This design was run with modified .lib files in place of the original ASAP7 PDK's. Gate delays, capacitances and power were changed (see the excerpt below), so these are not the results of the original ASAP7. The PDK's .lef, .gds and wire RC files are unchanged.

[config.mk]
export PLATFORM = asap7
export DESIGN_NAME = uart_rx
export DESIGN_NICKNAME = d
export VERILOG_FILES = /design/src/rtl/uart_rx.sv
export SDC_FILE = /design/constraint.sdc
export NUM_CORES = 1
export LEC_CHECK = 0
export BC_NLDM_LIB_FILES = /design/modified/asap7sc7p5t_AO_RVT_FF_nldm_211120.lib /design/modified/asap7sc7p5t_INVBUF_RVT_FF_nldm_220122.lib /design/modified/asap7sc7p5t_OA_RVT_FF_nldm_211120.lib /design/modified/asap7sc7p5t_SIMPLE_RVT_FF_nldm_211120.lib /design/modified/asap7sc7p5t_SEQ_RVT_FF_nldm_220123.lib
export BUFFER_PORTS_ARGS = -buffer_cell BUFx2_ASAP7_75t_R
export CORE_ASPECT_RATIO = 0.7
export CORE_UTILIZATION = 25
export CORNER = BC
export CTS_CLUSTER_DIAMETER = 30
export CTS_CLUSTER_SIZE = 14
export DETAILED_ROUTE_END_ITERATION = 8
export GPL_TIMING_DRIVEN = 0
export SYNTH_ARGS = -nofsm -noshare
export SYNTH_HDL_FRONTEND = slang
export SYNTH_SLANG_ARGS = --single-unit
export TNS_END_PERCENT = 5
[constraint.sdc]
# times in ps, capacitances in fF
create_clock -name clk -period 288 [get_ports clk]
set_input_delay 43.2 -clock clk [delete_from_list [all_inputs] [get_ports clk]]
set_output_delay 43.2 -clock clk [all_outputs]
set_load 10 [all_outputs]
[src/rtl/uart_rx.sv]
// uart_rx: 8N1 asynchronous serial receiver, LSB first, idle-high line.
// The raw rx pin is resynchronised through two flops and every bit is
// sampled at mid-bit by counting system clocks. A good frame updates
// data_out with a one-cycle data_valid pulse. A frame whose stop bit reads
// low gives a one-cycle frame_err pulse and then waits for the line to go
// high again, so a held-low line is not decoded as a stream of frames.

module uart_rx #(
    parameter int CLKS_PER_BIT = 1302,
    parameter int CNT_W        = 11
) (
    input  logic       clk,
    input  logic       rst_n,
    input  logic       rx,
    output logic [7:0] data_out,
    output logic       data_valid,
    output logic       frame_err,
    output logic       busy
);

    // Elaboration-time guard on the counter sizing and bit-period rules.
    if ((CLKS_PER_BIT < 8) || ((CLKS_PER_BIT % 2) != 0) ||
        ((64'd1 << CNT_W) <= 64'(CLKS_PER_BIT))) begin : g_bad_param
        $error("uart_rx: CLKS_PER_BIT must be even, >= 8 and < 2**CNT_W");
    end

    typedef enum logic [2:0] {
        IDLE,
        START,
        DATA,
        STOP,
        BREAK
    } state_t;

    // Count values at which the start bit (half period) and the data and
    // stop bits (full period) are sampled.
    localparam logic [CNT_W-1:0] HALF_LAST = CNT_W'(CLKS_PER_BIT / 2 - 1);
    localparam logic [CNT_W-1:0] FULL_LAST = CNT_W'(CLKS_PER_BIT - 1);
    localparam logic [CNT_W-1:0] CNT_ONE   = CNT_W'(1);

    logic             rx_meta;
    logic             rx_s;
    state_t           state;
    logic [CNT_W-1:0] cnt;
    logic [2:0]       idx;
    logic [7:0]       sh;

    // Two-flop synchroniser; both flops reset to the idle (high) line level.
    always_ff @(posedge clk or negedge rst_n) begin
        if (!rst_n) begin
            rx_meta <= 1'b1;
            rx_s    <= 1'b1;
        end else begin
            // NOTE: non-blocking assignments make rx_s take the previous
            // rx_meta, giving a real two-stage chain rather than one flop.
            rx_meta <= rx;
            rx_s    <= rx_meta;
        end
    end

    // Receive FSM: bit timing, shifting, and the registered output strobes.
    always_ff @(posedge clk or negedge rst_n) begin
        if (!rst_n) begin
            state      <= IDLE;
            cnt        <= '0;
            idx        <= '0;
            sh         <= '0;
            data_out   <= 8'h00;
            data_valid <= 1'b0;
            frame_err  <= 1'b0;
            busy       <= 1'b0;
        end else begin
            // Strobes default low so each can only ever be a single cycle.
            data_valid <= 1'b0;
            frame_err  <= 1'b0;

            case (state)
                IDLE: begin
                    cnt <= '0;
                    idx <= '0;
                    if (!rx_s) begin
                        state <= START;
                        busy  <= 1'b1;
                    end
                end

                START: begin
                    if (cnt == HALF_LAST) begin
                        cnt <= '0;
                        if (!rx_s) begin
                            state <= DATA;
                        end else begin
                            // Line went back high before mid start bit: glitch.
                            state <= IDLE;
                            busy  <= 1'b0;
                        end
                    end else begin
                        cnt <= cnt + CNT_ONE;
                    end
                end

                DATA: begin
                    if (cnt == FULL_LAST) begin
                        cnt <= '0;
                        sh  <= {rx_s, sh[7:1]};
                        idx <= idx + 3'd1;
                        if (idx == 3'd7) begin
                            state <= STOP;
                        end
                    end else begin
                        cnt <= cnt + CNT_ONE;
                    end
                end

                STOP: begin
                    if (cnt == FULL_LAST) begin
                        cnt <= '0;
                        if (rx_s) begin
                            data_out   <= sh;
                            data_valid <= 1'b1;
                            state      <= IDLE;
                            busy       <= 1'b0;
                        end else begin
                            frame_err <= 1'b1;
                            state     <= BREAK;
                        end
                    end else begin
                        cnt <= cnt + CNT_ONE;
                    end
                end

                BREAK: begin
                    cnt <= '0;
                    if (rx_s) begin
                        state <= IDLE;
                        busy  <= 1'b0;
                    end
                end

                default: begin
                    state <= IDLE;
                    busy  <= 1'b0;
                end
            endcase
        end
    end

endmodule

[asap7_excerpts/config.mk]
# Excerpt of asap7/config.mk
# A value set with ?= is a default, which the design's own settings replace.
export DONT_USE_CELLS          = *x1p*_ASAP7* *xp*_ASAP7*
export DONT_USE_CELLS          += SDF* ICG*
export MIN_ROUTING_LAYER       ?= M2
export MIN_CLK_ROUTING_LAYER   ?= M4
export MAX_ROUTING_LAYER       ?= M7
[asap7_excerpts/tech.lef]
# Excerpt of asap7/lef/asap7_tech_1x_201209.lef
LAYER M2
  TYPE ROUTING ;
  DIRECTION HORIZONTAL ;
  WIDTH 0.018 ;
  PITCH 0.045 0.036 ;
END M2
LAYER M3
  TYPE ROUTING ;
  DIRECTION VERTICAL ;
  PITCH 0.036 ;
  WIDTH 0.018 ;
END M3
LAYER M4
  TYPE ROUTING ;
  DIRECTION HORIZONTAL ;
  PITCH 0.048 ;
  WIDTH 0.024 ;
END M4
LAYER M5
  TYPE ROUTING ;
  DIRECTION VERTICAL ;
  PITCH 0.048 ;
  WIDTH 0.024 ;
END M5
LAYER M6
  TYPE ROUTING ;
  DIRECTION HORIZONTAL ;
  PITCH 0.064 ;
  WIDTH 0.032 ;
END M6
LAYER M7
  TYPE ROUTING ;
  DIRECTION VERTICAL ;
  PITCH 0.064 ;
  WIDTH 0.032 ;
  TYPE ROUTING ;
  DIRECTION VERTICAL ;
END M7
# Excerpt of asap7/lef/asap7sc7p5t_28_R_1x_220121a.lef
SITE asap7sc7p5t
  CLASS CORE ;
  SIZE 0.054 BY 0.270 ;
END asap7sc7p5t
[asap7_excerpts/setRC.tcl]
# Excerpt of asap7/setRC.tcl
# Resistance in kohm and capacitance in fF, per um of wire. Final timing uses extracted values instead.
set_layer_rc -layer M2 -resistance 4.62311E-02 -capacitance 1.84542E-01
set_layer_rc -layer M3 -resistance 3.63251E-02 -capacitance 1.53955E-01
set_layer_rc -layer M4 -resistance 2.03083E-02 -capacitance 1.89434E-01
set_layer_rc -layer M5 -resistance 1.93005E-02 -capacitance 1.71593E-01
set_layer_rc -layer M6 -resistance 1.18619E-02 -capacitance 1.76146E-01
set_layer_rc -layer M7 -resistance 1.25311E-02 -capacitance 1.47030E-01
set_wire_rc -signal -resistance 3.23151E-02 -capacitance 1.73323E-01
set_wire_rc -clock -resistance 5.13971E-02 -capacitance 1.44549E-01
[asap7_excerpts/modified/cells.lib]
/* modified .lib (not the original values) */
/* Excerpt of the modified library that the flow read. Cells: for some kinds of gate, the type with
   the most total area after synthesis (run 1). It also covers part of the worst setup path after
   synthesis (run 1). Delay tables are given for some arcs of that path, cut to the rows and columns
   near its slews and loads. The other tables are samples, cut to their first index points. All
   files have the units and conditions of the first. Everything else is left out. */
/* /design/modified/asap7sc7p5t_AO_RVT_FF_nldm_211120.lib (modified) */
library (asap7sc7p5t_AO_RVT_FF_nldm_211120) {
  delay_model : table_lookup;
  capacitive_load_unit (1,ff);
  leakage_power_unit : "1pW";
  time_unit : "1ps";
  voltage_unit : "1V";
  input_threshold_pct_fall : 50;
  input_threshold_pct_rise : 50;
  nom_voltage : 0.77;
  output_threshold_pct_fall : 50;
  output_threshold_pct_rise : 50;
  slew_lower_threshold_pct_fall : 10;
  slew_lower_threshold_pct_rise : 10;
  slew_upper_threshold_pct_fall : 90;
  slew_upper_threshold_pct_rise : 90;
  lu_table_template (delay_template_7x7_x1) {
    variable_1 : input_net_transition;
    variable_2 : total_output_net_capacitance;
  }
  cell (AOI21x1_ASAP7_75t_R) {
    area : 0.11664;
    leakage_power () {
      value : 69.4816;
    }
    pin (Y) {
      direction : output;
      function : "(!A1 * !B) + (!A2 * !B)";
      timing () {
        related_pin : "A1";
        timing_sense : negative_unate;
        timing_type : combinational;
        cell_fall (delay_template_7x7_x1) {
          index_1 ("10, 20, 40");
          index_2 ("1.44, 2.88, 5.76");
          values ( \
            "9.80358, 12.9061, 19.0652", \
            "12.3778, 16.0491, 22.2788", \
            "15.6194, 20.4739, 28.3885" \
          );
        }
      }
    }
    pin (A1) {
      direction : input;
      capacitance : 1.27698;
      rise_capacitance : 1.25998;
      fall_capacitance : 1.27698;
    }
    pin (A2) {
      direction : input;
      capacitance : 1.12246;
      rise_capacitance : 1.12151;
      fall_capacitance : 1.12246;
    }
    pin (B) {
      direction : input;
      capacitance : 1.27887;
      rise_capacitance : 1.27887;
      fall_capacitance : 1.2763;
    }
  }
}
/* /design/modified/asap7sc7p5t_INVBUF_RVT_FF_nldm_220122.lib (modified) */
library (asap7sc7p5t_INVBUF_RVT_FF_nldm_211120) {
  lu_table_template (delay_template_7x7_x1) {
    variable_1 : input_net_transition;
    variable_2 : total_output_net_capacitance;
  }
  cell (BUFx2_ASAP7_75t_R) {
    area : 0.0729;
    leakage_power () {
      value : 41.7497;
    }
    pin (Y) {
      direction : output;
      function : "A";
    }
    pin (A) {
      direction : input;
      capacitance : 0.600124;
      rise_capacitance : 0.600124;
      fall_capacitance : 0.599774;
    }
  }
  cell (BUFx6f_ASAP7_75t_R) {
    area : 0.1458;
    pin (Y) {
      direction : output;
      function : "A";
      timing () {
        related_pin : "A";
        timing_sense : positive_unate;
        timing_type : combinational;
        cell_rise (delay_template_7x7_x1) {
          index_1 ("10, 20, 40");
          index_2 ("5.76, 11.52");
          values ( \
            "14.0119, 16.8366", \
            "16.4901, 19.327", \
            "19.9056, 22.8135" \
          );
        }
      }
    }
    pin (A) {
      direction : input;
      capacitance : 1.38649;
      rise_capacitance : 1.38649;
      fall_capacitance : 1.3828;
    }
  }
  cell (INVx1_ASAP7_75t_R) {
    area : 0.04374;
    leakage_power () {
      value : 15.0035;
    }
    pin (Y) {
      direction : output;
      function : "!A";
      timing () {
        related_pin : "A";
        timing_sense : negative_unate;
        timing_type : combinational;
        cell_rise (delay_template_7x7_x1) {
          index_1 ("5, 10, 20");
          index_2 ("0.72, 1.44");
          values ( \
            "5.97175, 8.24243", \
            "7.67116, 10.176", \
            "10.0762, 13.4033" \
          );
        }
      }
    }
    pin (A) {
      direction : input;
      capacitance : 0.738413;
      rise_capacitance : 0.738372;
      fall_capacitance : 0.738413;
    }
  }
}
/* /design/modified/asap7sc7p5t_OA_RVT_FF_nldm_211120.lib (modified) */
library (asap7sc7p5t_OA_RVT_FF_nldm_211120) {
  lu_table_template (delay_template_7x7_x1) {
    variable_1 : input_net_transition;
    variable_2 : total_output_net_capacitance;
  }
  cell (OA21x2_ASAP7_75t_R) {
    area : 0.10206;
    leakage_power () {
      value : 58.0126;
    }
    pin (Y) {
      direction : output;
      function : "(A1 * B) + (A2 * B)";
      timing () {
        related_pin : "A1";
        timing_sense : positive_unate;
        timing_type : combinational;
        cell_rise (delay_template_7x7_x1) {
          index_1 ("5, 10, 20");
          index_2 ("1.44, 2.88, 5.76");
          values ( \
            "16.0957, 18.7, 23.1608", \
            "17.5997, 20.2046, 24.662", \
            "20.4832, 23.0613, 27.5096" \
          );
        }
      }
    }
    pin (A1) {
      direction : input;
      capacitance : 0.748212;
      rise_capacitance : 0.738245;
      fall_capacitance : 0.748212;
    }
    pin (A2) {
      direction : input;
      capacitance : 0.784673;
      rise_capacitance : 0.784673;
      fall_capacitance : 0.784589;
    }
    pin (B) {
      direction : input;
      capacitance : 0.769948;
      rise_capacitance : 0.769948;
      fall_capacitance : 0.761395;
    }
  }
}
/* /design/modified/asap7sc7p5t_SIMPLE_RVT_FF_nldm_211120.lib (modified) */
library (asap7sc7p5t_SIMPLE_RVT_FF_nldm_250407) {
  lu_table_template (delay_template_7x7) {
    variable_1 : input_net_transition;
    variable_2 : total_output_net_capacitance;
  }
  power_lut_template (power_template_7x7) {
    variable_1 : input_transition_time;
    variable_2 : total_output_net_capacitance;
  }
  cell (AND2x2_ASAP7_75t_R) {
    area : 0.08748;
    cell_leakage_power : 50.2642;
    leakage_power () {
      value : 50.2642;
    }
    pin (Y) {
      direction : output;
      function : "(A * B)";
      internal_power () {
        related_pin : "B";
        rise_power (power_template_7x7) {
          index_1 ("5, 10, 20");
          index_2 ("1.44, 2.88, 5.76");
          values ( \
            "0.525501, 0.54305, 0.55994", \
            "0.517555, 0.532894, 0.551494", \
            "0.507555, 0.517043, 0.536966" \
          );
        }
      }
    }
    pin (A) {
      direction : input;
      capacitance : 0.678632;
      rise_capacitance : 0.678632;
      fall_capacitance : 0.665083;
    }
    pin (B) {
      direction : input;
      capacitance : 0.692413;
      rise_capacitance : 0.691367;
      fall_capacitance : 0.692413;
    }
  }
  cell (AND3x2_ASAP7_75t_R) {
    area : 0.10206;
    pin (Y) {
      direction : output;
      function : "(A * B * C)";
      timing () {
        related_pin : "C";
        timing_sense : positive_unate;
        timing_type : combinational;
        cell_rise (delay_template_7x7) {
          index_1 ("10, 20, 40");
          index_2 ("1.44, 2.88");
          values ( \
            "25.8678, 29.3807", \
            "27.4009, 30.9156", \
            "29.8157, 33.3983" \
          );
        }
      }
    }
    pin (A) {
      direction : input;
      capacitance : 0.784951;
      rise_capacitance : 0.783918;
      fall_capacitance : 0.784951;
    }
    pin (B) {
      direction : input;
      capacitance : 0.734802;
      rise_capacitance : 0.734802;
      fall_capacitance : 0.72162;
    }
    pin (C) {
      direction : input;
      capacitance : 0.774622;
      rise_capacitance : 0.774622;
      fall_capacitance : 0.760411;
    }
  }
  cell (NAND2x1_ASAP7_75t_R) {
    area : 0.08748;
    cell_leakage_power : 46.7346;
    leakage_power () {
      value : 46.7346;
    }
    pin (Y) {
      direction : output;
      function : "(!A) + (!B)";
      timing () {
        related_pin : "B";
        timing_sense : negative_unate;
        timing_type : combinational;
        cell_rise (delay_template_7x7) {
          index_1 ("20, 40, 80");
          index_2 ("0.72, 1.44");
          values ( \
            "8.84066, 11.2992", \
            "11.7301, 14.9512", \
            "16.0596, 20.3009" \
          );
        }
      }
      internal_power () {
        related_pin : "B";
        rise_power (power_template_7x7) {
          index_1 ("5, 10, 20");
          index_2 ("0.72, 1.44, 2.88");
          values ( \
            "0.145036, 0.158571, 0.170955", \
            "0.132281, 0.144024, 0.157683", \
            "0.127772, 0.134797, 0.144222" \
          );
        }
      }
    }
    pin (A) {
      direction : input;
      capacitance : 1.28399;
      rise_capacitance : 1.28399;
      fall_capacitance : 1.24392;
    }
    pin (B) {
      direction : input;
      capacitance : 1.28585;
      rise_capacitance : 1.28394;
      fall_capacitance : 1.28585;
    }
  }
  cell (NOR2x1_ASAP7_75t_R) {
    area : 0.08748;
    cell_leakage_power : 35.3221;
    leakage_power () {
      value : 35.3221;
    }
    pin (Y) {
      direction : output;
      function : "(!A * !B)";
      timing () {
        related_pin : "A";
        timing_sense : negative_unate;
        timing_type : combinational;
        cell_rise (delay_template_7x7) {
          index_1 ("5, 10");
          index_2 ("0.72, 1.44");
          values ( \
            "7.89409, 10.0919", \
            "9.31204, 11.58" \
          );
        }
      }
    }
    pin (A) {
      direction : input;
      capacitance : 1.61237;
      rise_capacitance : 1.55807;
      fall_capacitance : 1.61237;
    }
    pin (B) {
      direction : input;
      capacitance : 1.6342;
      rise_capacitance : 1.6342;
      fall_capacitance : 1.6313;
    }
  }
  cell (OR3x1_ASAP7_75t_R) {
    area : 0.08748;
    cell_leakage_power : 30.5788;
    leakage_power () {
      value : 30.5788;
    }
    pin (Y) {
      direction : output;
      function : "(A) + (B) + (C)";
    }
    pin (A) {
      direction : input;
      capacitance : 0.790971;
      rise_capacitance : 0.790971;
      fall_capacitance : 0.789485;
    }
    pin (B) {
      direction : input;
      capacitance : 0.741956;
      rise_capacitance : 0.727767;
      fall_capacitance : 0.741956;
    }
    pin (C) {
      direction : input;
      capacitance : 0.781984;
      rise_capacitance : 0.766127;
      fall_capacitance : 0.781984;
    }
  }
  cell (OR4x1_ASAP7_75t_R) {
    area : 0.10206;
    pin (Y) {
      direction : output;
      function : "(A) + (B) + (C) + (D)";
      timing () {
        related_pin : "D";
        timing_sense : positive_unate;
        timing_type : combinational;
        cell_fall (delay_template_7x7) {
          index_1 ("10, 20, 40");
          index_2 ("0.72, 1.44, 2.88, 5.76");
          values ( \
            "32.8405, 36.435, 42.3125, 52.2161", \
            "34.7233, 38.3276, 44.2049, 54.0905", \
            "37.694, 41.3749, 47.3369, 57.3069" \
          );
        }
      }
    }
    pin (A) {
      direction : input;
      capacitance : 0.794885;
      rise_capacitance : 0.794885;
      fall_capacitance : 0.79301;
    }
    pin (B) {
      direction : input;
      capacitance : 0.74251;
      rise_capacitance : 0.728594;
      fall_capacitance : 0.74251;
    }
    pin (C) {
      direction : input;
      capacitance : 0.740924;
      rise_capacitance : 0.725596;
      fall_capacitance : 0.740924;
    }
    pin (D) {
      direction : input;
      capacitance : 0.762836;
      rise_capacitance : 0.746171;
      fall_capacitance : 0.762836;
    }
  }
  cell (TIEHIx1_ASAP7_75t_R) {
    area : 0.04374;
    cell_leakage_power : 0.397829;
    leakage_power () {
      value : 0.397829;
    }
    pin (H) {
      direction : output;
      function : "1";
    }
  }
  cell (XOR2x2_ASAP7_75t_R) {
    area : 0.16038;
    cell_leakage_power : 96.2092;
    leakage_power () {
      value : 96.2092;
    }
    pin (Y) {
      direction : output;
      function : "(A * !B) + (!A * B)";
      timing () {
        related_pin : "A";
        timing_sense : non_unate;
        timing_type : combinational;
        cell_rise (delay_template_7x7) {
          index_1 ("5, 10");
          index_2 ("1.44, 2.88, 5.76");
          values ( \
            "24.6444, 27.4026, 32.0978", \
            "26.2099, 28.9724, 33.6667" \
          );
        }
      }
    }
    pin (A) {
      direction : input;
      capacitance : 0.985868;
      rise_capacitance : 0.909532;
      fall_capacitance : 0.985868;
    }
    pin (B) {
      direction : input;
      capacitance : 1.07092;
      rise_capacitance : 1.07092;
      fall_capacitance : 1.06445;
    }
  }
}
/* /design/modified/asap7sc7p5t_SEQ_RVT_FF_nldm_220123.lib (modified) */
library (asap7sc7p5t_SEQ_RVT_FF_nldm_220123) {
  lu_table_template (delay_template_7x7) {
    variable_1 : input_net_transition;
    variable_2 : total_output_net_capacitance;
  }
  power_lut_template (passive_power_template_7x1) {
    variable_1 : input_transition_time;
  }
  cell (DFFASRHQNx1_ASAP7_75t_R) {
    area : 0.37908;
    leakage_power () {
      value : 160.164;
    }
    pin (QN) {
      direction : output;
      function : "IQN";
      timing () {
        related_pin : "CLK";
        timing_sense : non_unate;
        timing_type : rising_edge;
        cell_rise (delay_template_7x7) {
          index_1 ("5, 10, 20");
          index_2 ("0.72, 1.44");
          values ( \
            "35.8356, 39.2615", \
            "37.3052, 40.741", \
            "39.9318, 43.3679" \
          );
        }
      }
    }
    pin (CLK) {
      direction : input;
      capacitance : 0.644035;
      rise_capacitance : 0.644035;
      fall_capacitance : 0.643786;
      internal_power () {
        when : "(!D * !RESETN * !SETN * !QN)";
        rise_power (passive_power_template_7x1) {
          index_1 ("5, 10, 20");
          values ( \
            "0.257565, 0.253838, 0.250228" \
          );
        }
      }
    }
    pin (D) {
      direction : input;
      capacitance : 0.797989;
      rise_capacitance : 0.797989;
      fall_capacitance : 0.794254;
    }
    pin (RESETN) {
      direction : input;
      capacitance : 1.02772;
      rise_capacitance : 1.02772;
      fall_capacitance : 1.02439;
    }
    pin (SETN) {
      direction : input;
      capacitance : 1.49051;
      rise_capacitance : 1.4875;
      fall_capacitance : 1.49051;
    }
    ff (IQN,IQNN) {
      clear : "!SETN";
      clocked_on : "CLK";
      next_state : "!D";
      preset : "!RESETN";
    }
  }
}
(results with the modified .lib)
; Use of the excerpt's cells after synthesis (run 1)
[synth_cell_usage]
columns = cell, n, area_um2
row1 = DFFASRHQNx1, 38, 14.405
row2 = NAND2x1, 18, 1.575
row3 = AND2x2, 15, 1.312
row4 = INVx1, 26, 1.137
row5 = OA21x2, 11, 1.123
row6 = AOI21x1, 8, 0.933
row7 = OR3x1, 8, 0.700
row8 = OR4x1, 5, 0.510
row9 = XOR2x2, 3, 0.481
row10 = BUFx2, 6, 0.437
row11 = BUFx6f, 3, 0.437
row12 = NOR2x1, 3, 0.262
row13 = AND3x2, 1, 0.102
row14 = TIEHIx1, 1, 0.044
row15 = types not in the excerpt (12), 46, 4.870
row16 = total, 192, 28.329

; Cell delays on the worst setup path before layout (run 1)
; OpenSTA, ideal clock, no wires.
[synth_launch]
path_type = register -> register
launch_clock_arrival_ps = 0.0
[synth_path_arcs]
columns = cell, arc, edges, input_slew_ps, fanout, output_load_fF, cell_delay_ps
row1 = DFFASRHQNx1, CLK to QN, rise to rise, 0.0, 1, 1.39, 37.5
row2 = BUFx6f, A to Y, rise to rise, 17.5, 8, 7.74, 16.8
row3 = AOI21x1, A1 to Y, rise to fall, 11.0, 5, 4.66, 17.0
row4 = OR4x1, D to Y, fall to fall, 26.9, 4, 3.48, 47.3
row5 = OR3x2, C to Y, fall to fall, 30.0, 7, 6.86, 47.1
row6 = OR4x1, D to Y, fall to fall, 30.0, 3, 2.70, 45.0
row7 = NAND2x1, B to Y, fall to rise, 25.2, 1, 0.77, 9.8
row8 = AND3x2, C to Y, rise to rise, 13.8, 1, 0.80, 24.9
[synth_capture]
arrival_time_ps = 245.6
required_ps = 273.5
path_slack_ps = 27.9

(results with the modified .lib)
==> results.md, run 1 <==
* Max transition margin at 0.494
* Hold Slack at 10.4 ps
* Area share of xor/xnor cells in the synthesized design at 0.0226
* Congestion Overflow GR at 0
* Wire length on M4 at 37 um
* Power density normalized to cell area at 7320 nW/um^2
* Final-report max-slew violation count at 0
* Number of remaining DRC errors at 0
* Post-synthesis sequential area ratio at 0.508
* Leakage dissipation at 10.7 nW
* Number of distinct library cell variants in the gate-level netlist after synthesis at 26
* Clock tree from TritonCTS: done
* Final weighted congestion of routability-driven global placement at 0.531
* Final Cycle Share at 0.964
* Final-report setup violation count at 0
* Worst setup EP type: register
* Routed Antenna Nets at 0
* Synthesized instance count at 192
* Seq cells post-synth at 38
* Post-layout net count at 253
* Measured slew at the worst slew-check pin at 162 ps
* Number of cell rows at 32
* Share of synthesized cell area in and, or, nand and nor gates at 0.262
* Die Width at 14.7 um
* Largest family of logic cells by synthesized area: simple AND/OR/NAND/NOR gates
* Antenna diode count at 0
* Area fraction in compound gates after synthesis at 0.134
* Total Power Consumption at 0.247 mW
* Pre-antenna DRT Iters at 2
* Inserted Clock Buffers at 5
* Async set-reset flop share out of synthesis at 1.00
* Worst setup slack before clock tree synthesis at 15.0 ps
* Total negative setup slack at 0 ps
* End-of-flow core utilization at 0.308
* # port buffers at 13
* Length of routed wiring on M2 at 206 um
* Mean post-synth cell area at 0.148 um^2
* DRC violation total after the first TritonRoute iteration at 51
* Min-delay worst type: in -> reg
* Largest net degree at the start of global routing at 39
* Number of placed I/O pins at 14
* Unrepaired setup endpoints after global routing: no
* Fmax at 3.60 GHz
* Clock-pin slew on the worst setup and hold paths at 19 ps
* DR WL M3 at 197 um
* Top flip-flop cell by instance count after synthesis: DFFASRHQNx1_ASAP7_75t_R
* HPWL reported at the end of detailed placement at 325 um
* Avg Vias per Cell at 5.74
* Clock latency reported for the late side of the worst-skew pair at 42 ps
* Vias in the first global route at 1,641
* Most instantiated library cell after synthesis: DFFASRHQNx1_ASAP7_75t_R
* Final routed wire length divided by cell count at 1.42 um
* Resized Gates After CTS at 0
* Final wirelength at 447 um
* Critical path class: reg -> reg
* Vertical extent of the die at 10.9 um
* Number of synthesis warnings at 1
* Signed area change from the synthesized netlist to the final layout at 19.4%
* Synth area leader: DFFASRHQNx1_ASAP7_75t_R
* Result of the run: complete, no violations
* Global-route wire length before repair at 758 um
* List of most frequent post-synthesis cells: DFFASRHQNx1_ASAP7_75t_R (38), INVx1_ASAP7_75t_R (26), NAND2x1_ASAP7_75t_R (18), AND2x2_ASAP7_75t_R (15), AND3x1_ASAP7_75t_R (14)
* Worst Path Max Fanout at 8
* Worst-case clock buffer depth at 2
* Adder-Cell Fraction of Synth Area at 0
* Leading cell types by total area after synthesis: DFFASRHQNx1_ASAP7_75t_R (51%), NAND2x1_ASAP7_75t_R (5.6%), AND2x2_ASAP7_75t_R (4.6%)
* Total number of H-tree levels at 2
* Crit path launch type: register
* Initial core utilization at 0.258
* GRT Util Overall at 0.0367
* Worst path setup slack after routing at 10.3 ps
* Hold Violations, Final at 0
* Required time of the worst setup path at 317 ps
* DR vias at 1,803
* Worst clock skew on the final layout at 2.69 ps
* Share of the synthesized area in the top cell type at 0.508
* Netlist area before placement at 28.3 um^2
* Full die area at 161 um^2
* Core ar. at 110 um^2
* Root cell of the clock tree: BUFx4_ASAP7_75t_R
* Proportion of layout cells with a drive suffix above 1 at 0.260
* Max-Cap Viols at 0
* Post-route minimum period at 278 ps
* CTS Sinks at 38
* Maximum resistive drop on vdd at 2.90 mV
* Crit path arrival time at 306 ps
## kinds of logic (layout without fill, tap and decap cells)
family | Yosys count | count (layout)
AOI/OAI and AO/OA | 34 | 34
buffers and inverters | 35 | 56
and+or+nand+nor | 80 | 80
other | 1 | 38
xor gates and xnor gates | 4 | 4
DFF | 38 | 38
## cells in the final DEF, fill, tap and decap left out
cell / instances
XOR2x2_ASAP7_75t_R: 3
AND3x2_ASAP7_75t_R: 1
OR2x2_ASAP7_75t_R: 3
NAND2x1_ASAP7_75t_R: 18
OAI21x1_ASAP7_75t_R: 7
AND3x1_ASAP7_75t_R: 14
BUFx6f_ASAP7_75t_R: 4
AO21x1_ASAP7_75t_R: 5
DFFASRHQNx1_ASAP7_75t_R: 38
NOR2x1_ASAP7_75t_R: 3
BUFx4_ASAP7_75t_R: 5
BUFx16f_ASAP7_75t_R: 1
OR5x1_ASAP7_75t_R: 1
OAI22x1_ASAP7_75t_R: 1
TIEHIx1_ASAP7_75t_R: 38
XNOR2x2_ASAP7_75t_R: 1
OR3x1_ASAP7_75t_R: 8
OR4x1_ASAP7_75t_R: 5
BUFx2_ASAP7_75t_R: 20
AOI211x1_ASAP7_75t_R: 2
NOR3x1_ASAP7_75t_R: 1
OR3x2_ASAP7_75t_R: 1
OA21x2_ASAP7_75t_R: 11
AND5x1_ASAP7_75t_R: 5
AND2x2_ASAP7_75t_R: 15
INVx1_ASAP7_75t_R: 26
AOI21x1_ASAP7_75t_R: 8
AND4x1_ASAP7_75t_R: 5
## state kept, by name (all words and copies together), names as in the netlist, 3 cells and up
| signal | count |
|---|---|
| cnt | 11 |
| data_out | 8 |
| idx | 3 |
| sh | 8 |
| state | 3 |
## repair_timing
action / in CTS / in global routing
hold endpoints to repair: 1 / 0
setup buffers: 0 / 0
hold buffers: 1 / 0
## final timing paths
check / start / endpoint / slack, ps / depth (start not counted)
min in group asynchronous: rst_n / data_out[3]$_DFFE_PN0P_ / 27 / 1
max in group asynchronous: rst_n / rx_meta$_DFF_PN1_ / 193 / 1
worst min register to register: rx_meta$_DFF_PN1_ / rx_s$_DFF_PN1_ / 32 / 1
worst max register to register: state[1]$_DFFE_PN0P_ / cnt[8]$_DFFE_PN0P_ / 10 / 7
worst min-delay path: rx / rx_meta$_DFF_PN1_ / 10 / 2
worst max-delay path: state[1]$_DFFE_PN0P_ / cnt[8]$_DFFE_PN0P_ / 10 / 7
## metal layers
layer | global-route usage | part of all wire
M7 | 0 | 0
M6 | 0 | 0
M5 | 0.00770 | 0.011
M4 | 0.0186 | 0.083
M3 | 0.0612 | 0.44
M2 | 0.0945 | 0.46
## metrics by stage
step	cell area, um^2	std cells
floorplan	29.9	229
global placement	32.8	306
detailed placement	32.8	306
CTS	33.8	314
global route	33.8	314
finish	33.8	314
## worst max-delay path: stages, from the launching register on
cell and delay [ps]:
DFFASRHQNx1_ASAP7_75t_R 44, BUFx6f_ASAP7_75t_R 17, AOI21x1_ASAP7_75t_R 19, OR4x1_ASAP7_75t_R 49, OR3x2_ASAP7_75t_R 49, OR4x1_ASAP7_75t_R 47, NAND2x1_ASAP7_75t_R 11, AND3x2_ASAP7_75t_R 25
## power by group
part | internal (mW) | total (mW) | switching, mW
Sequential | 0.0896 | 0.0900 | 0.000410
Clock | 0.0663 | 0.144 | 0.0781
Combinational | 0.00117 | 0.0130 | 0.0118
## final cells by class
cell class	count	area [um^2]
Fill cell	496	75.8
Sequential cell	38	14.4
Multi-Input combinational cell	118	11.9
Tap cell	64	1.87
Tie cell	38	1.66
Inverter	26	1.14
Timing Repair Buffer	14	1.02
Clock buffer	7	0.977
Buffer	9	0.875
(Power assumes the default switching activity.)
==> inputs of run 2 (changes only) <==
Settings changed: PLACE_DENSITY from default to 0.51, REMOVE_ABC_BUFFERS from default to 1.
(results with the modified .lib)
==> run 2 against run 1 <==
Utilization fell by 0.17 points. Largest cell class unchanged. Worst setup slack better by 0.55 ps. Sequential share of layout area grew 0.24 points. Critical path depth down 1. Clock skew rose by 0.20 ps. Via count shrank 1.8%. Combinational power barely moved.
==> results.md, run 2 (synthesis gave the netlist of run 1 again) <==
* Result of the run: complete, no violations
* Antenna diode count at 0 (unchanged)
* Crit path buf inv count at 0 (-1)
* DRC violation total after the first TritonRoute iteration at 58 (+14%)
* Crit-path cells: AOI21x1 > OR4x1 > OR3x2 > OR4x1 > NAND2x1 > AND3x2
* Maximum resistive drop on vdd at 2.12 mV (-27%)
* Clock-pin slew on the worst setup and hold paths at 21 ps (+2 ps)
* Clock latency reported for the late side of the worst-skew pair at 43 ps (about the same)
* Post-route design area at 33.6 um^2 (-0.56%)
* CTS Sinks at 38 (unchanged)
* Min-delay worst type: in -> reg
* Hold Slack at 9.57 ps (-0.782 ps)
* Net switching fraction of the power at 0.351 (-0.0144)
* Core ar. at 110 um^2 (unchanged)
* Routed Antenna Nets at 0 (unchanged)
* Register share of total power at 0.322 (-0.042)
* Worst clock skew on the final layout at 2.89 ps (+0.198 ps)
* Vias in the first global route at 1,647 (+0.37%)
* Largest stage delay on the critical path at 54 ps (+5 ps)
* # port buffers at 13 (unchanged)
* Max-Cap Viols at 0 (unchanged)
* Master of the slowest instance on the critical path: DFFASRHQNx1_ASAP7_75t_R
* Initial core utilization at 0.258 (unchanged)
* Post-route minimum period at 277 ps (-0.547 ps)
* Pre-antenna DRT Iters at 3 (+1)
* Vertical extent of the die at 10.9 um (unchanged)
* Congestion Overflow GR at 0 (unchanged)
* Final routed wire length divided by cell count at 1.48 um (+3.8%)
* Root cell of the clock tree: BUFx4_ASAP7_75t_R
* Net switching power at 0.0978 mW (+8.3%)
* Worst-case clock buffer depth at 2 (unchanged)
* Global-route wire length before repair at 782 um (+3.2%)
* Final-report max-slew violation count at 0 (unchanged)
* Measured slew at the worst slew-check pin at 159 ps (-2.86 ps)
* Critical path class: reg -> reg
* Largest register FFs at 11 (unchanged)
* Most numerous cell on the critical path: OR4x1_ASAP7_75t_R
* Unrepaired setup endpoints after global routing: no
* Inserted Clock Buffers at 5 (unchanged)
* Final wirelength at 458 um (+2.5%)
* Final-report setup violation count at 0 (unchanged)
* Largest registers: cnt (11), data_out (8), sh (8)
* Die Width at 14.7 um (unchanged)
* Share of power burned in combinational logic at 0.046 (-0.007)
* Final weighted congestion of routability-driven global placement at 0.536 (+0.89%)
* Number of remaining DRC errors at 0 (unchanged)
* Crit path arrival time at 307 ps (about the same)
* Internal portion of total power at 0.181 mW (+15%)
* Number of placed I/O pins at 14 (unchanged)
* Post-detailed-placement cell area at 31.9 um^2 (-2.7%)
* Fmax at 3.61 GHz (+0.20%)
* Worst setup EP type: register
* Clock tree from TritonCTS: done
* Final Cycle Share at 0.962 (-0.00190)
* Power density normalized to cell area at 8290 nW/um^2 (+13%)
* Required time of the worst setup path at 317 ps (about the same)
* HPWL reported at the end of detailed placement at 312 um (-4.0%)
* DR vias at 1,770 (-1.8%)
* GRT Util Overall at 0.0381 (+0.00142)
* Register with the most flip-flops: cnt
* Hold Violations, Final at 0 (unchanged)
* Number of cell rows at 32 (unchanged)
* Avg Vias per Cell at 5.71 (-0.56%)
* Worst Path Max Fanout at 7 (-1)
* Share of total power in the clock network at 0.631 (+0.047)
* Largest delay share family, worst path: simple AND/OR/NAND/NOR gates
* Proportion of layout cells with a drive suffix above 1 at 0.252 (-0.00797)
* Crit path launch type: register
* Post-layout net count at 248 (-2.0%)
* Most used cells in the layout excluding fill and tap cells: DFFASRHQNx1_ASAP7_75t_R (38), TIEHIx1_ASAP7_75t_R (38), INVx1_ASAP7_75t_R (26)
* Full die area at 161 um^2 (unchanged)
* Largest net degree at the start of global routing at 39 (unchanged)
* Total number of H-tree levels at 2 (unchanged)
* Max transition margin at 0.503 (+0.00895)
* Leakage dissipation at 10.5 nW (-2.2%)
* Signed area change from the synthesized netlist to the final layout at 18.7%
[run 2: worst paths after layout]
check	startpoint	slack, ps	cells past startpoint	endpoint
min in group asynchronous	rst_n	24	1	data_out[0]$_DFFE_PN0P_
max	state[1]$_DFFE_PN0P_	11	6	cnt[8]$_DFFE_PN0P_
min	rx	10	2	rx_meta$_DFF_PN1_
min reg2reg	rx_meta$_DFF_PN1_	32	1	rx_s$_DFF_PN1_
max reg2reg	state[1]$_DFFE_PN0P_	11	6	cnt[8]$_DFFE_PN0P_
max in group asynchronous	rst_n	194	1	rx_s$_DFF_PN1_
[run 2: stage by stage]
stage	utilization	instances	power, mW	setup slack [ps]	setup TNS [ps]
after global placement	0.291	297	0.106	-4.83	-4.83
after floorplan	-	220	0.100	11.1	0
after global routing	0.307	310	0.290	5.75	0
final	0.307	310	0.279	10.9	0
after CTS	0.305	308	0.283	-0.713	-0.713
after detailed placement	0.291	297	0.106	-3.57	-3.57
[run 2: what timing repair did]
action | 4_1_cts | 5_1_grt
endpoints found under the setup margin | 10 | 2
setup buffers | 2 | 2
endpoints found under the hold margin | 1 | 0
gates resized for setup | 1 | 0
pin swaps | 0 | 0
hold buffers | 1 | 0
[run 2: layout make-up]
| cell class | instances | area (um^2) |
|---|---|---|
| inverters | 26 | 1.14 |
| multi-input cells | 118 | 11.9 |
| repair buffers | 18 | 1.37 |
| well taps | 64 | 1.87 |
| flip-flops and latches | 38 | 14.4 |
| fillers | 534 | 76.0 |
| tie cells | 38 | 1.66 |
| clock buffers | 8 | 1.30 |
[run 2: worst reg2reg max path, stage delays in order (launching register included)]
cell	delay, ps
DFFASRHQNx1_ASAP7_75t_R	54
AOI21x1_ASAP7_75t_R	27
OR4x1_ASAP7_75t_R	51
OR3x2_ASAP7_75t_R	49
OR4x1_ASAP7_75t_R	48
NAND2x1_ASAP7_75t_R	11
AND3x2_ASAP7_75t_R	25
[run 2: routing by layer]
layer | GRT usage | up-vias | wire (um)
M7 | 0 | - | 0
M1 | - | 707 | -
M5 | 0.0108 | 0 | 7
M2 | 0.0995 | 996 | 231
M6 | 0 | 0 | 0
M4 | 0.0191 | 10 | 31
M3 | 0.0606 | 57 | 188
[run 2: power groups by stage]
stage                     sequential [mW]  combinational [mW]  clock [mW]
after CTS                          0.0899              0.0130       0.180
after detailed placement           0.0928              0.0128           0
after global routing               0.0899              0.0141       0.186
final                              0.0899              0.0130       0.176
after global placement             0.0928              0.0128           0
after floorplan                    0.0927             0.00728           0
==> inputs of run 3 (changes only) <==
Settings changed: BUFFER_PORTS_ARGS -buffer_cell BUFx2_ASAP7_75t_R to -buffer_cell BUFx4_ASAP7_75t_R.
(results with the modified .lib)
==> run 3 against run 2 <==
Count of clock-buffer cells in the layout fell by 1. Clock power fell by 17%. Sequential share of layout area shrank 0.093 points. Utilization is 0.066 points higher. Largest cell class unchanged. Combinational power hardly changed. Clock skew decreased by 0.36 ps. Non-clock buffer count unchanged. Fmax is 1.0% higher. Register-to-register slack gained 3 ps. Final area up 0.22%.
==> results.md, run 3 (synthesis gave the netlist of run 1 again) <==
* Area taken by flip-flops and latches at 14.4 um^2 (unchanged)
* Largest net degree at the start of global routing at 39 (unchanged)
* Final routed wire length divided by cell count at 1.49 um (+0.76%)
* Total Power Consumption at 0.249 mW (-11%)
* Measured slew at the worst slew-check pin at 110 ps (-49.1 ps)
* Pre-antenna DRT Iters at 2 (-1)
* Core ar. at 110 um^2 (unchanged)
* Crit-path cells: BUFx3 > AOI21x1 > OR4x1 > OR3x2 > OR4x1 > NAND2x1 > AND3x2
* DRC violation total after the first TritonRoute iteration at 46 (-21%)
* Largest registers: cnt (11), data_out (8), sh (8)
* Post-route design area at 33.7 um^2 (+0.22%)
* Final wirelength at 460 um (+0.44%)
* Inserted Clock Buffers at 5 (unchanged)
* Register share of total power at 0.361 (+0.039)
* Total negative setup slack at 0 ps (unchanged)
* Number of cells in the finished layout apart from fillers at 309 (-0.32%)
* Min-delay worst type: in -> reg
* Routed Antenna Nets at 0 (unchanged)
* Total number of H-tree levels at 2 (unchanged)
* DR vias at 1,814 (+2.5%)
* Post-detailed-placement cell area at 32.3 um^2 (+1.2%)
* Hold bufs inserted after CTS at 0 (-1)
* Global-route wire length before repair at 777 um (-0.64%)
* Master of the slowest instance on the critical path: OR4x1_ASAP7_75t_R
* # port buffers at 13 (unchanged)
* Clock latency reported for the late side of the worst-skew pair at 42 ps (about the same)
* Crit path arrival time at 304 ps (-3 ps)
* Max transition margin at 0.657 (+0.154)
* Post-route minimum period at 274 ps (-2.82 ps)
* Placed Cells at 297 (unchanged)
* Crit path buf inv count at 1 (+1)
* Full die area at 161 um^2 (unchanged)
* Root cell of the clock tree: BUFx4_ASAP7_75t_R
* Register with the most flip-flops: cnt
* Number of cell rows at 32 (unchanged)
* Proportion of layout cells with a drive suffix above 1 at 0.249 (-0.00305)
* Hold Violations, Final at 0 (unchanged)
* CTS Sinks at 38 (unchanged)
* Congestion Overflow GR at 0 (unchanged)
* Critical path class: reg -> reg
* Number of remaining DRC errors at 0 (unchanged)
* HPWL reported at the end of detailed placement at 322 um (+3.0%)
* Initial core utilization at 0.258 (unchanged)
* Worst setup EP type: register
* Final weighted congestion of routability-driven global placement at 0.533 (-0.41%)
* Required time of the worst setup path at 317 ps (about the same)
* Max-Cap Viols at 0 (unchanged)
* Fmax at 3.65 GHz (+1.0%)
* Largest register FFs at 11 (unchanged)
* Avg Vias per Cell at 5.87 (+2.8%)
* Clock tree from TritonCTS: done
* Multi-input gate area in the final layout at 11.9 um^2 (unchanged)
* Worst clock skew on the final layout at 2.54 ps (-0.355 ps)
* Post-layout net count at 248 (unchanged)
* Final Cycle Share at 0.952 (-0.00978)
* Antenna diode count at 0 (unchanged)
* Clock-pin slew on the worst setup and hold paths at 19 ps (-2 ps)
* End-of-flow core utilization at 0.307 (+0.000665)
* Vertical extent of the die at 10.9 um (unchanged)
* Internal portion of total power at 0.157 mW (-13%)
* Power density normalized to cell area at 7400 nW/um^2 (-11%)
* GRT Util Overall at 0.0386 (+0.000474)
* Die Width at 14.7 um (unchanged)
* Maximum resistive drop on vdd at 2.23 mV (+5.2%)
* Worst Path Max Fanout at 7 (unchanged)
* Result of the run: complete, no violations
* Fill cells at 519 (-2.8%)
* Most numerous cell on the critical path: OR4x1_ASAP7_75t_R
* Largest delay share family, worst path: simple AND/OR/NAND/NOR gates
* Number of placed I/O pins at 14 (unchanged)
* Share of total power in the clock network at 0.587 (-0.044)
* Largest stage delay on the critical path at 50 ps (-5 ps)
* Most used cells in the layout excluding fill and tap cells: DFFASRHQNx1_ASAP7_75t_R (38), TIEHIx1_ASAP7_75t_R (38), INVx1_ASAP7_75t_R (26)
* Crit path launch type: register
* Final-report max-slew violation count at 0 (unchanged)
* Share of power burned in combinational logic at 0.052 (+0.006)
* Final-report setup violation count at 0 (unchanged)
* Signed area change from the synthesized netlist to the final layout at 18.9%
* Vias in the first global route at 1,644 (-0.18%)
* Leakage dissipation at 10.6 nW (+1.3%)
* Net switching fraction of the power at 0.370 (+0.0195)
* Worst-case clock buffer depth at 2 (unchanged)
* Net switching power at 0.0923 mW (-5.5%)
* Unrepaired setup endpoints after global routing: no
[run 3: cell types whose count changed in the layout (fill, tap and decap cells not counted), sizes merged]
cell,delta
BUF,-1
[run 3: stage by stage]
step,setup slack (ps),hold WS [ps]
after floorplan,11.1,18.2
after global placement,-4.98,32.2
after detailed placement,-3.96,32.4
after CTS,-0.786,2.03
after global routing,7.67,0.439
final,13.7,3.39
[run 3: metal layers]
layer | global-route usage | routed length (um) | part of all wire | vias up
M1 | - | - | - | 706
M2 | 0.0975 | 229 | 0.50 | 1026
M3 | 0.0623 | 185 | 0.40 | 71
M4 | 0.0198 | 35 | 0.076 | 11
M5 | 0.0126 | 10 | 0.022 | 0
M6 | 0 | 0 | 0 | 0
M7 | 0 | 0 | 0 | -
[run 3: cell type report]
cell class                      count  area share
Tap cell                           64      0.0554
Tie cell                           38      0.0493
Clock buffer                        7      0.0290
Sequential cell                    38       0.428
Inverter                           26      0.0338
Timing Repair Buffer               18      0.0524
Multi-Input combinational cell    118       0.353
[run 3: path summary, 6_finish.rpt]
kind	slack (ps)	depth (start not counted)	to	from
min	3	1	rx_meta$_DFF_PN1_	rx
max	14	7	cnt[8]$_DFFE_PN0P_	state[0]$_DFFE_PN0P_
min in group asynchronous	7	1	data_out[0]$_DFFE_PN0P_	rst_n
max reg2reg	14	7	cnt[8]$_DFFE_PN0P_	state[0]$_DFFE_PN0P_
max in group asynchronous	219	1	rx_meta$_DFF_PN1_	rst_n
min reg2reg	32	1	rx_s$_DFF_PN1_	rx_meta$_DFF_PN1_
[run 3: what timing repair did]
action                                  CTS  global route
resized for setup                         1             0
setup buffers                             2             3
hold endpoints to repair                  0             0
endpoints found under the setup margin   10             2
[run 3: power groups by stage]
stage | sequential, mW | clock, mW | combinational [mW]
after floorplan | 0.0927 | 0 | 0.00728
after global placement | 0.0928 | 0 | 0.0131
after detailed placement | 0.0928 | 0 | 0.0131
after CTS | 0.0900 | 0.151 | 0.0131
after global routing | 0.0899 | 0.157 | 0.0141
final | 0.0900 | 0.146 | 0.0130
